<file path="config.mk">
export PLATFORM = ihp-sg13g2
export DESIGN_NAME = jk_excitation_driver
export DESIGN_NICKNAME = d
export VERILOG_FILES = /design/src/rtl/jk_excitation_driver.sv
export SDC_FILE = /design/constraint.sdc
export NUM_CORES = 1
export LEC_CHECK = 0
export ABC_AREA = 1
export BUFFER_PORTS_ARGS = -buffer_cell sg13g2_buf_2
export CAP_MARGIN = 20
export CELL_PAD_IN_SITES_DETAIL_PLACEMENT = 1
export CELL_PAD_IN_SITES_GLOBAL_PLACEMENT = 1
export CORE_UTILIZATION = 34
export CTS_BUF_LIST = sg13g2_buf_8
export DETAILED_ROUTE_END_ITERATION = 8
export PLACE_DENSITY_LB_ADDON = 0.25
export SLEW_MARGIN = 25
export SYNTH_ARGS = -nofsm -noshare
export SYNTH_HDL_FRONTEND = slang
export SYNTH_SLANG_ARGS = --single-unit
</file>
<file path="constraint.sdc">
create_clock -name Clk_In -period 0.8 [get_ports Clk_In]
set_input_delay 0 -clock Clk_In [delete_from_list [all_inputs] [get_ports Clk_In]]
set_output_delay 0 -clock Clk_In [all_outputs]
set_load 0.1 [all_outputs]
</file>
<file path="src/rtl/jk_excitation_driver.sv">
// ---------------------------------------------------------------------------
// jk_excitation_driver
//
// Purpose:
//   Drives a bank of WIDTH JK flip-flops toward a requested target word.
//   A target is accepted over a valid/ready handshake. The driver computes
//   per-bit J/K excitation against a shadow copy of the bank state and
//   issues it with a one-cycle strobe. It then waits SETTLE_CYCLES cycles,
//   reads back the bank Q outputs, and reports done and mismatch.
//
// Parameters:
//   WIDTH          number of JK flip-flops driven (1..32)
//   SETTLE_CYCLES  idle cycles between drive strobe and readback (0..255)
//
// Ports:
//   Clk_In            system clock, rising edge
//   Reset_In          synchronous active-high reset
//   Target_In         requested bank state
//   Target_Valid_In   Target_In valid
//   Target_Ready_Out  driver can accept a target (high in IDLE)
//   J_Out / K_Out     excitation to the bank, valid with Drive_Strobe_Out
//   Drive_Strobe_Out  one-cycle pulse, bank applies J_Out/K_Out
//   Q_Fb_In           Q readback from the bank
//   Done_Out          one-cycle pulse, operation complete
//   Mismatch_Out      one-cycle pulse with Done_Out when readback != target
//
// Optional feature macro:
//   JK_DRIVER_TOGGLE_EN  when defined, every differing bit is driven with
//                        J=K=1 (toggle) instead of set/clear codes.
//
// Latency (acceptance edge = cycle 0):
//   strobe in cycle 1, done in cycle 2+SETTLE_CYCLES, and ready again in
//   cycle 3+SETTLE_CYCLES.
// ---------------------------------------------------------------------------
module jk_excitation_driver #(
  parameter int unsigned WIDTH         = 8,
  parameter int unsigned SETTLE_CYCLES = 2
) (
  input  logic             Clk_In,
  input  logic             Reset_In,
  input  logic [WIDTH-1:0] Target_In,
  input  logic             Target_Valid_In,
  output logic             Target_Ready_Out,
  output logic [WIDTH-1:0] J_Out,
  output logic [WIDTH-1:0] K_Out,
  output logic             Drive_Strobe_Out,
  input  logic [WIDTH-1:0] Q_Fb_In,
  output logic             Done_Out,
  output logic             Mismatch_Out
);

  // Settle counter: ceil(log2(SETTLE_CYCLES+1)) bits, never narrower than 1.
  localparam int unsigned CNT_W       = (SETTLE_CYCLES == 0) ? 1 : $clog2(SETTLE_CYCLES + 1);
  localparam int unsigned SETTLE_LAST = (SETTLE_CYCLES == 0) ? 0 : SETTLE_CYCLES - 1;
  localparam logic [CNT_W-1:0] CNT_LAST = CNT_W'(SETTLE_LAST);
  localparam logic             NO_SETTLE = (SETTLE_CYCLES == 0);

  typedef enum logic [1:0] {
    ST_IDLE   = 2'd0,
    ST_DRIVE  = 2'd1,
    ST_SETTLE = 2'd2,
    ST_CHECK  = 2'd3
  } state_e;

  state_e           state_q;
  logic [WIDTH-1:0] shadow_q;
  logic [WIDTH-1:0] target_q;
  logic [WIDTH-1:0] j_q;
  logic [WIDTH-1:0] k_q;
  logic             strobe_q;
  logic             done_q;
  logic             mismatch_q;
  logic [CNT_W-1:0] cnt_q;

  logic [WIDTH-1:0] j_d;
  logic [WIDTH-1:0] k_d;
  logic             accept;
  logic             check_en;

  // Handshake and excitation computed from the live target and the shadow.
  always_comb begin
    accept   = Target_Valid_In && (state_q == ST_IDLE);
    check_en = ((state_q == ST_DRIVE) && NO_SETTLE) ||
               ((state_q == ST_SETTLE) && (cnt_q == CNT_LAST));
`ifdef JK_DRIVER_TOGGLE_EN
    j_d = Target_In ^ shadow_q;
    k_d = Target_In ^ shadow_q;
`else
    j_d = Target_In & ~shadow_q;
    k_d = shadow_q & ~Target_In;
`endif
  end

  // Control FSM with registered outputs. Pulses default low every cycle.
  // Readback is sampled on the edge that enters CHECK. As a result, Done and
  // Mismatch are high during CHECK, and the shadow holds the bank's actual
  // state, not the target.
  always_ff @(posedge Clk_In) begin
    if (Reset_In) begin
      state_q    <= ST_IDLE;
      shadow_q   <= '0;
      target_q   <= '0;
      j_q        <= '0;
      k_q        <= '0;
      strobe_q   <= 1'b0;
      done_q     <= 1'b0;
      mismatch_q <= 1'b0;
      cnt_q      <= '0;
    end else begin
      strobe_q   <= 1'b0;
      done_q     <= 1'b0;
      mismatch_q <= 1'b0;
      j_q        <= '0;
      k_q        <= '0;

      if (check_en) begin
        state_q    <= ST_CHECK;
        done_q     <= 1'b1;
        mismatch_q <= (Q_Fb_In != target_q);
        shadow_q   <= Q_Fb_In;
      end else begin
        case (state_q)
          ST_IDLE: begin
            if (accept) begin
              target_q <= Target_In;
              j_q      <= j_d;
              k_q      <= k_d;
              strobe_q <= 1'b1;
              state_q  <= ST_DRIVE;
            end
          end
          ST_DRIVE: begin
            cnt_q   <= '0;
            state_q <= ST_SETTLE;
          end
          ST_SETTLE: begin
            cnt_q <= cnt_q + CNT_W'(1);
          end
          ST_CHECK: begin
            state_q <= ST_IDLE;
          end
          default: begin
            state_q <= ST_IDLE;
          end
        endcase
      end
    end
  end

  assign Target_Ready_Out = (state_q == ST_IDLE);
  assign J_Out            = j_q;
  assign K_Out            = k_q;
  assign Drive_Strobe_Out = strobe_q;
  assign Done_Out         = done_q;
  assign Mismatch_Out     = mismatch_q;

endmodule

</file>
After elaboration in Yosys (flattened, before gate mapping). Index checks and enable logic that the tools add are counted.

Register bits after elaboration: 39. Input port bits: 19. Output and inout bits: 20. Logic and storage cells: 40.

Add/sub/neg operators: 1. Equality and inequality tests: 6. Mux-type cells: 6. Bitwise operators: 7. Reductions and logical operators: 11.

Operators by type and width (number): 8-bit AND (2); 8-bit NOT (2); 8-bit != test (1); 2-bit case mux with 3 select lines (1); 2-bit by 1-bit == test with 1-bit output (second input constant) (2); 2-bit == test (second input constant) (2); 2-bit 2-to-1 mux (2); 2-bit case mux with 2 select lines (1); 2-bit AND reduction (2); 4-bit nonzero test (1); 4-bit OR reduction (1); 3-bit by 1-bit != test with 1-bit output (second input constant) (1); 1-bit NOT (3); 3-bit AND reduction (1); 3-bit OR reduction (1); 2-bit by 1-bit adder with 2-bit output (second input constant) (1); 1-bit logical AND (2); 2-bit zero test (1); 1-bit 2-to-1 mux (2); 2-bit nonzero test (1); 2-bit OR reduction (1).

Longest topological paths before layout. Gate-level depths: netlist of the first run.

Word-level depth: 5. Gate-level depth with buffers: 6. Depth with buffers taken out: 6.

Least setup slack after synthesis of the first run. Ideal clock, no wire load.

Path type: register to register. Start: register state_q[0]. End: register target_q[4]. Library setup time: 123 ps. Arrival time: 972 ps. Required time: 677 ps. Setup slack: -296 ps. Stages on the path, launching flop included: 6. Path buffers: 1. Clock period less this slack: 1096 ps. Cells stage by stage: dfrbpq_1 -> nor2_2 -> nand2_2 -> buf_4 -> o21ai_1 -> a21oi_1.

Elaborated cells between the ends (all ways): 6. Those cells by class: eq/ne (1); bitwise (1); reduce/logical (4).

RTL lines: start: declaration (line 65) `state_e state_q;`; start signal: assignment (line 100) `state_q <= ST_IDLE;`; start signal: assignment (line 117) `state_q <= ST_CHECK;`; start signal: assignment (line 129) `state_q <= ST_DRIVE;`; 2-bit zero test *; net Target_Ready_Out (line 43) `output logic Target_Ready_Out,`; 1-bit logical AND (line 82) `accept = Target_Valid_In && (state_q == ST_IDLE);`; 3-bit AND reduction (no source line) *; end signal: assignment (line 125) `target_q <= Target_In;`; end: declaration (line 67) `logic [WIDTH-1:0] target_q;`.

The timed path passes the listed nets; every way through them passes the cells marked *. A chain may end at the register's enable or synchronous reset.

Worst setup path after layout of the first run.
Start: register state_q[1]. End: register shadow_q[5].

Word-level cells in the longest chain between the ends: 2.

RTL lines: 2-bit == test (line 84) `((state_q == ST_SETTLE) && (cnt_q == CNT_LAST));`; 1-bit logical AND (line 84); end signal: assignment (line 120) `shadow_q <= Q_Fb_In;`; end: declaration (line 66) `logic [WIDTH-1:0] shadow_q;`.

Every way passes these cells.

==> flow_summary.ini, run 1 <==
[outcome]
status = complete, but fails checks
violations = setup timing

[timing]
slew_headroom = 0.913
maxSlewViolCount = 0
fin_setup_tns_ns = -0.178
fin_crit_sh = 1.05
drv_fanout = 0
setup_viol = 10
worstMarginPinSlew_ns = 0.219
rsz0062_at_grt = yes
setup_slack_ns = -0.0379
final_hold_viol_count = 0
fmax_mhz = 1190
skew_ns = 0.00411
fin_crit_ns = 0.838

[pwr]
p_comb_frac = 0.107
finalPower_uw = 4670
sw_frac_of_total = 0.186
internal_power_uw = 3800
switching_power_uw = 869
p_leak_uw = 0.255
power_frac_clock = 0.297
p_per_area_mw_per_mm2 = 1080
vdd_drop_max_v = 0.00671
p_seq_frac = 0.597

[detailed_routing]
drc = 0
routed_via_density = 4.70
dr.first_iter.drc_count = 37
detail-route-antenna-nets = 0
wl_mm = 5.71
num_vias = 1306
post_drt_wl_per_cell_um = 20.5
firstDrtPassIters = 4

[global_routing]
use_metal4 = 0
grt_start_max_net_pins = 9
busiest_layer = Metal2
grt_overflow = 0
track_usage = 0.0516
use_metal3 = 0.0795
grt_first_pass_wirelength_mm = 9.01
grt_pass1_vias = 1383
grt_antenna_before_repair = 0
grt.metal2_usage = 0.133

[floorplanning]
n_tap_cell = 0
dieHeight_um = 128
core-area_mm2 = 0.00845
die_w_um = 128
die_area_mm2 = 0.0165
io_pins = 39
rows = 24
initial_core_util = 0.352

[yosys]
synth-seq-cells = 39
post_synth_instance_area_mm2 = 0.00297
ys_seq_area_frac = 0.643
syn_inst = 157
synth_warnings = 1
synth.distinct_cells = 20
synth.area.top_cells = dfrbpq_1 (64%), a21oi_1 (5.8%), nor3_2 (4.4%), inv_1 (4.0%), xnor2_1 (3.9%)
avgSynthCellArea_um2 = 18.9
yosysTopAreaCell = dfrbpq_1
synth_top_area_frac = 0.643

[critical_path]
rrSetupSlack_ns = -0.04
crit_chain = inv_4 -> nor2_2 -> nand4_1 -> buf_8 -> a21oi_2
slowest_stage = dfrbpq_2
cp-end-kind = flop
critPathMaxStageDelay_ns = 0.21
critPathMaxFanout = 8
arrival_ns = 0.89
required_ns = 0.85
criticalPathCategory = reg2reg
worstSetupStartpointType = flop

[clock_network]
clk-insertion-delay-late_ns = 0.17
h-tree-depth = 3
cts_tree = done
cts_made_buffers = 9
clk_path_buf_depth = 2
cts_root_buffer = buf_8
clkTransAtPathRegs_ns = 0.03
cts.sinks = 39

[final_layout]
diodes = 0
drive_above_1_share = 0.335
area.growth.synth_to_final_pct = 45.9
fin_util = 0.513
layout_commonest_cell = buf_2
fillers = 577
final_cell_mix = buf_2 (41), tiehi (39), dfrbpq_1 (37)
finish.net_count = 292

[min_path]
hp-class = in2reg

[place]
numPortBuffers = 38
dp_hpwl_mm = 4.25
gp_congestion = 0.482

[job]
drv_cap = 0
-- cell families (layout without fill, tap and decap cells) --
| family | Yosys count | in the layout | synth area share |
|---|---|---|---|
| XOR/XNOR | 8 | 8 | 0.0391 |
| AO/OA/AOI/OAI | 29 | 29 | 0.0892 |
| other | 1 | 39 | 0.00244 |
| buffers and inverters | 29 | 112 | 0.0635 |
| flip-flops | 39 | 39 | 0.643 |
| AND/OR/NAND/NOR | 51 | 51 | 0.162 |
-- power groups by stage --
stage | logic [µW] | registers [µW] | clock network, µW
after floorplan | 194 | 2880 | 0
after global placement | 414 | 2800 | 0
after detailed placement | 418 | 2810 | 0
after CTS | 465 | 2780 | 1430
after global routing | 545 | 2790 | 1510
final | 499 | 2790 | 1380
-- worst max-delay path, delay by kind of cell (launching register included) --
kind	cells	cell delay, ns
buffers and inverters	2	0.18
and+or+nand+nor	2	0.25
AOI/OAI and AO/OA	1	0.07
DFF	1	0.21
-- per-layer routing --
metal,part of all wire,wire [µm]
Metal2,0.58,3300
Metal3,0.42,2370
Metal4,0.0060,34
Metal5,0,0
-- sequential cells by signal (all words and copies together) (netlist names) --
register          flops
K_Out                 8
Mismatch_Out          1
cnt_q                 2
Drive_Strobe_Out      1
state_q               2
shadow_q              8
J_Out                 8
target_q              8
Done_Out              1
-- cell usage after synthesis (all sizes together) --
cell type and n:
tiehi 1, nor2 15, nor2b 1, a22oi 1
nor3 17, a21oi 19, nand2 15, nand4 1
inv 24, nand3 2, o21ai 9, xnor2 8
buf 5, dfrbpq 39
-- area by class of cell --
class	count	area (µm²)	area share
Timing Repair Buffer	72	784	0.181
Sequential cell	39	1910	0.442
Clock buffer	9	212	0.0490
Clock inverter	7	38.1	0.00879
Multi-Input combinational cell	88	958	0.221
Inverter	24	145	0.0335
Tie cell	39	283	0.0653
-- metrics by stage --
step	setup WS, ns	hold slack (ns)	std cells	cell area, µm²
final	-0.0379	0.0151	278	4330
after global routing	-0.0909	0.0150	278	4330
after CTS	-0.0134	0.00133	275	4210
after detailed placement	-0.0524	0.137	246	3710
after global placement	-0.0166	0.140	246	3710
after floorplan	-0.281	0.0527	195	3250
-- path summary, 6_finish.rpt --
kind                            startpoint                     endpoint  depth (start not counted)
setup / recovery   state_q[1]$_SDFFE_PP0P_     shadow_q[5]$_SDFFE_PP0P_                          5
hold / removal                    Reset_In  Drive_Strobe_Out$_SDFF_PP0_                          2
setup reg to reg   state_q[1]$_SDFFE_PP0P_     shadow_q[5]$_SDFFE_PP0P_                          5
hold reg to reg   shadow_q[6]$_SDFFE_PP0P_          J_Out[6]$_SDFF_PP0_                          1
-- repair_timing --
item / CTS / global route
endpoints found under the setup margin: 17 / 30
setup buffers: 3 / 3
endpoints found under the hold margin: 13 / 0
hold buffers: 10 / 0
pin swaps: 2 / 4
resized for setup: 14 / 19
(Power assumes the default switching activity.)
==> inputs of run 2 (changes only) <==
CORE_UTILIZATION = 30   (was 34)
==> run 2 against run 1 <==
  * The run still ends with setup timing unresolved
  * Highest routed layer unchanged
  * Die area is 9.6% higher
  * Largest power group unchanged
  * Worst hold slack improved by 0.0059 ns
  * Critical path type unchanged
  * Combinational power up 6.2%
  * Power up 1.0%
  * Via count shrank 1.1%
==> flow_summary.ini, run 2 (same netlist as run 1, synthesis figures left out) <==
[outcome]
status = complete, but fails checks
violations = setup timing

[floorplanning]
dieHeight_um = 135
io_pins = 39
initial_core_util = 0.318
rows = 25
core-area_mm2 = 0.00934
die_area_mm2 = 0.0181
die_w_um = 135
n_tap_cell = 0

[critical_path]
worstSetupStartpointType = flop
required_ns = 0.85
criticalPathCategory = reg2reg
arrival_ns = 0.88
slowest_stage = dfrbpq_2
r2r_cells = 6
crit_chain = inv_2 -> nor2_2 -> nand4_1 -> buf_4 -> buf_8 -> a21oi_1
critPathMaxFanout = 5
cp-end-kind = flop
critPathMaxStageDelay_ns = 0.20

[min_path]
hp-class = in2reg
hold_depth = 3

[timing]
drv_fanout = 0
fin_crit_ns = 0.835
final_hold_viol_count = 0
maxSlewViolCount = 0
fin_crit_sh = 1.04
worstMarginPinSlew_ns = 0.217
setup_slack_ns = -0.0351
skew_ns = 0.00341
setup_viol = 7
fmax_mhz = 1200
slew_headroom = 0.914
rsz0062_at_grt = yes

[global_routing]
grt_overflow = 0
grt_pass1_vias = 1386
grt_first_pass_wirelength_mm = 8.95
grt_start_max_net_pins = 9
track_usage = 0.0471
grt_antenna_before_repair = 0

[clock_network]
cts.sinks = 39
clk_path_buf_depth = 2
clkTransAtPathRegs_ns = 0.03
cts_made_buffers = 9
clk-insertion-delay-late_ns = 0.17
cts_tree = done
cts_root_buffer = buf_8
h-tree-depth = 3

[pwr]
finalPower_uw = 4720
vdd_drop_max_v = 0.0152
p_seq_frac = 0.591
switching_power_uw = 888
p_comb_frac = 0.112
sw_frac_of_total = 0.188
internal_power_uw = 3830
p_leak_uw = 0.314
power_frac_clock = 0.297
p_per_area_mw_per_mm2 = 1080

[final_layout]
area.growth.synth_to_final_pct = 46.4
fin_util = 0.465
diodes = 0
finish.net_count = 293
final_cell_mix = tiehi (39), buf_2 (39), dfrbpq_1 (37)
fillers = 639
seqCellArea_mm2 = 0.00191
multi_input_area_um2 = 918
drive_above_1_share = 0.305

[place]
numPortBuffers = 38
dp_slack_ns = -0.0110
gp_congestion = 0.465
dp_hpwl_mm = 4.34

[detailed_routing]
firstDrtPassIters = 3
detail-route-antenna-nets = 0
dr.first_iter.drc_count = 47
drc = 0
num_vias = 1291
wl_mm = 5.89
routed_via_density = 4.63
post_drt_wl_per_cell_um = 21.1

[job]
drv_cap = 0
run 2: cell types whose count changed in the layout (fill, tap and decap cells not counted), sizes merged:
| cell | delta |
|---|---|
| buf | +3 |
| dlygate4sd3 | -2 |
run 2: area by class of cell:
type / instances / share of cell area
Tie cell: 39 / 0.0651
Timing Repair Buffer: 73 / 0.193
Clock buffer: 9 / 0.0488
Clock inverter: 7 / 0.00876
Sequential cell: 39 / 0.440
Inverter: 24 / 0.0326
Multi-Input combinational cell: 88 / 0.211
run 2: power by group through the flow:
stage               Clock, µW  Sequential, µW  Combinational [µW]
detailed placement          0            2810                 432
finish                   1400            2790                 530
floorplan                   0            2880                 194
global placement            0            2800                 429
CTS                      1440            2780                 474
global route             1540            2790                 577
run 2: path summary, 6_finish.rpt:
path	endpoint	start	slack, ns
setup / recovery	shadow_q[1]$_SDFFE_PP0P_	state_q[1]$_SDFFE_PP0P_	-0.04
hold / removal	shadow_q[3]$_SDFFE_PP0P_	Q_Fb_In[3]	0.02
setup reg to reg	shadow_q[1]$_SDFFE_PP0P_	state_q[1]$_SDFFE_PP0P_	-0.04
hold reg to reg	J_Out[1]$_SDFF_PP0_	shadow_q[1]$_SDFFE_PP0P_	0.26
run 2: metal layers:
metal / vias up / global-route usage / routed length, µm
Metal5: - / 0 / 0
Metal4: 0 / 0 / 5
Metal2: 554 / 0.130 / 3580
Metal3: 4 / 0.0665 / 2310
Metal1: 733 / - / -
run 2: per-stage QoR:
stage / hold slack, ns / std cells / area [µm²] / TNS, ns
6_report: 0.0210 / 279 / 4350 / -0.207
5_1_grt: 0.0133 / 279 / 4350 / -1.13
4_1_cts: 0.0137 / 267 / 4160 / -0.00729
3_5_place_dp: 0.131 / 242 / 3730 / -0.0484
3_3_place_gp: 0.131 / 242 / 3730 / 0
2_1_floorplan: 0.0527 / 195 / 3250 / -6.39
run 2: timing repair:
item,4_1_cts,5_1_grt
setup endpoints to repair,11,27
pin swaps,1,3
setup buffers,1,12
hold buffers,8,0
hold endpoints to repair,12,0
resized for setup,6,14
run 2: worst max-delay path: cells and delay by family (launching register included):
family / cells / cell delay [ns]
buf+inv: 3 / 0.25
simple gates: 2 / 0.20
compound gates: 1 / 0.06
flops: 1 / 0.20
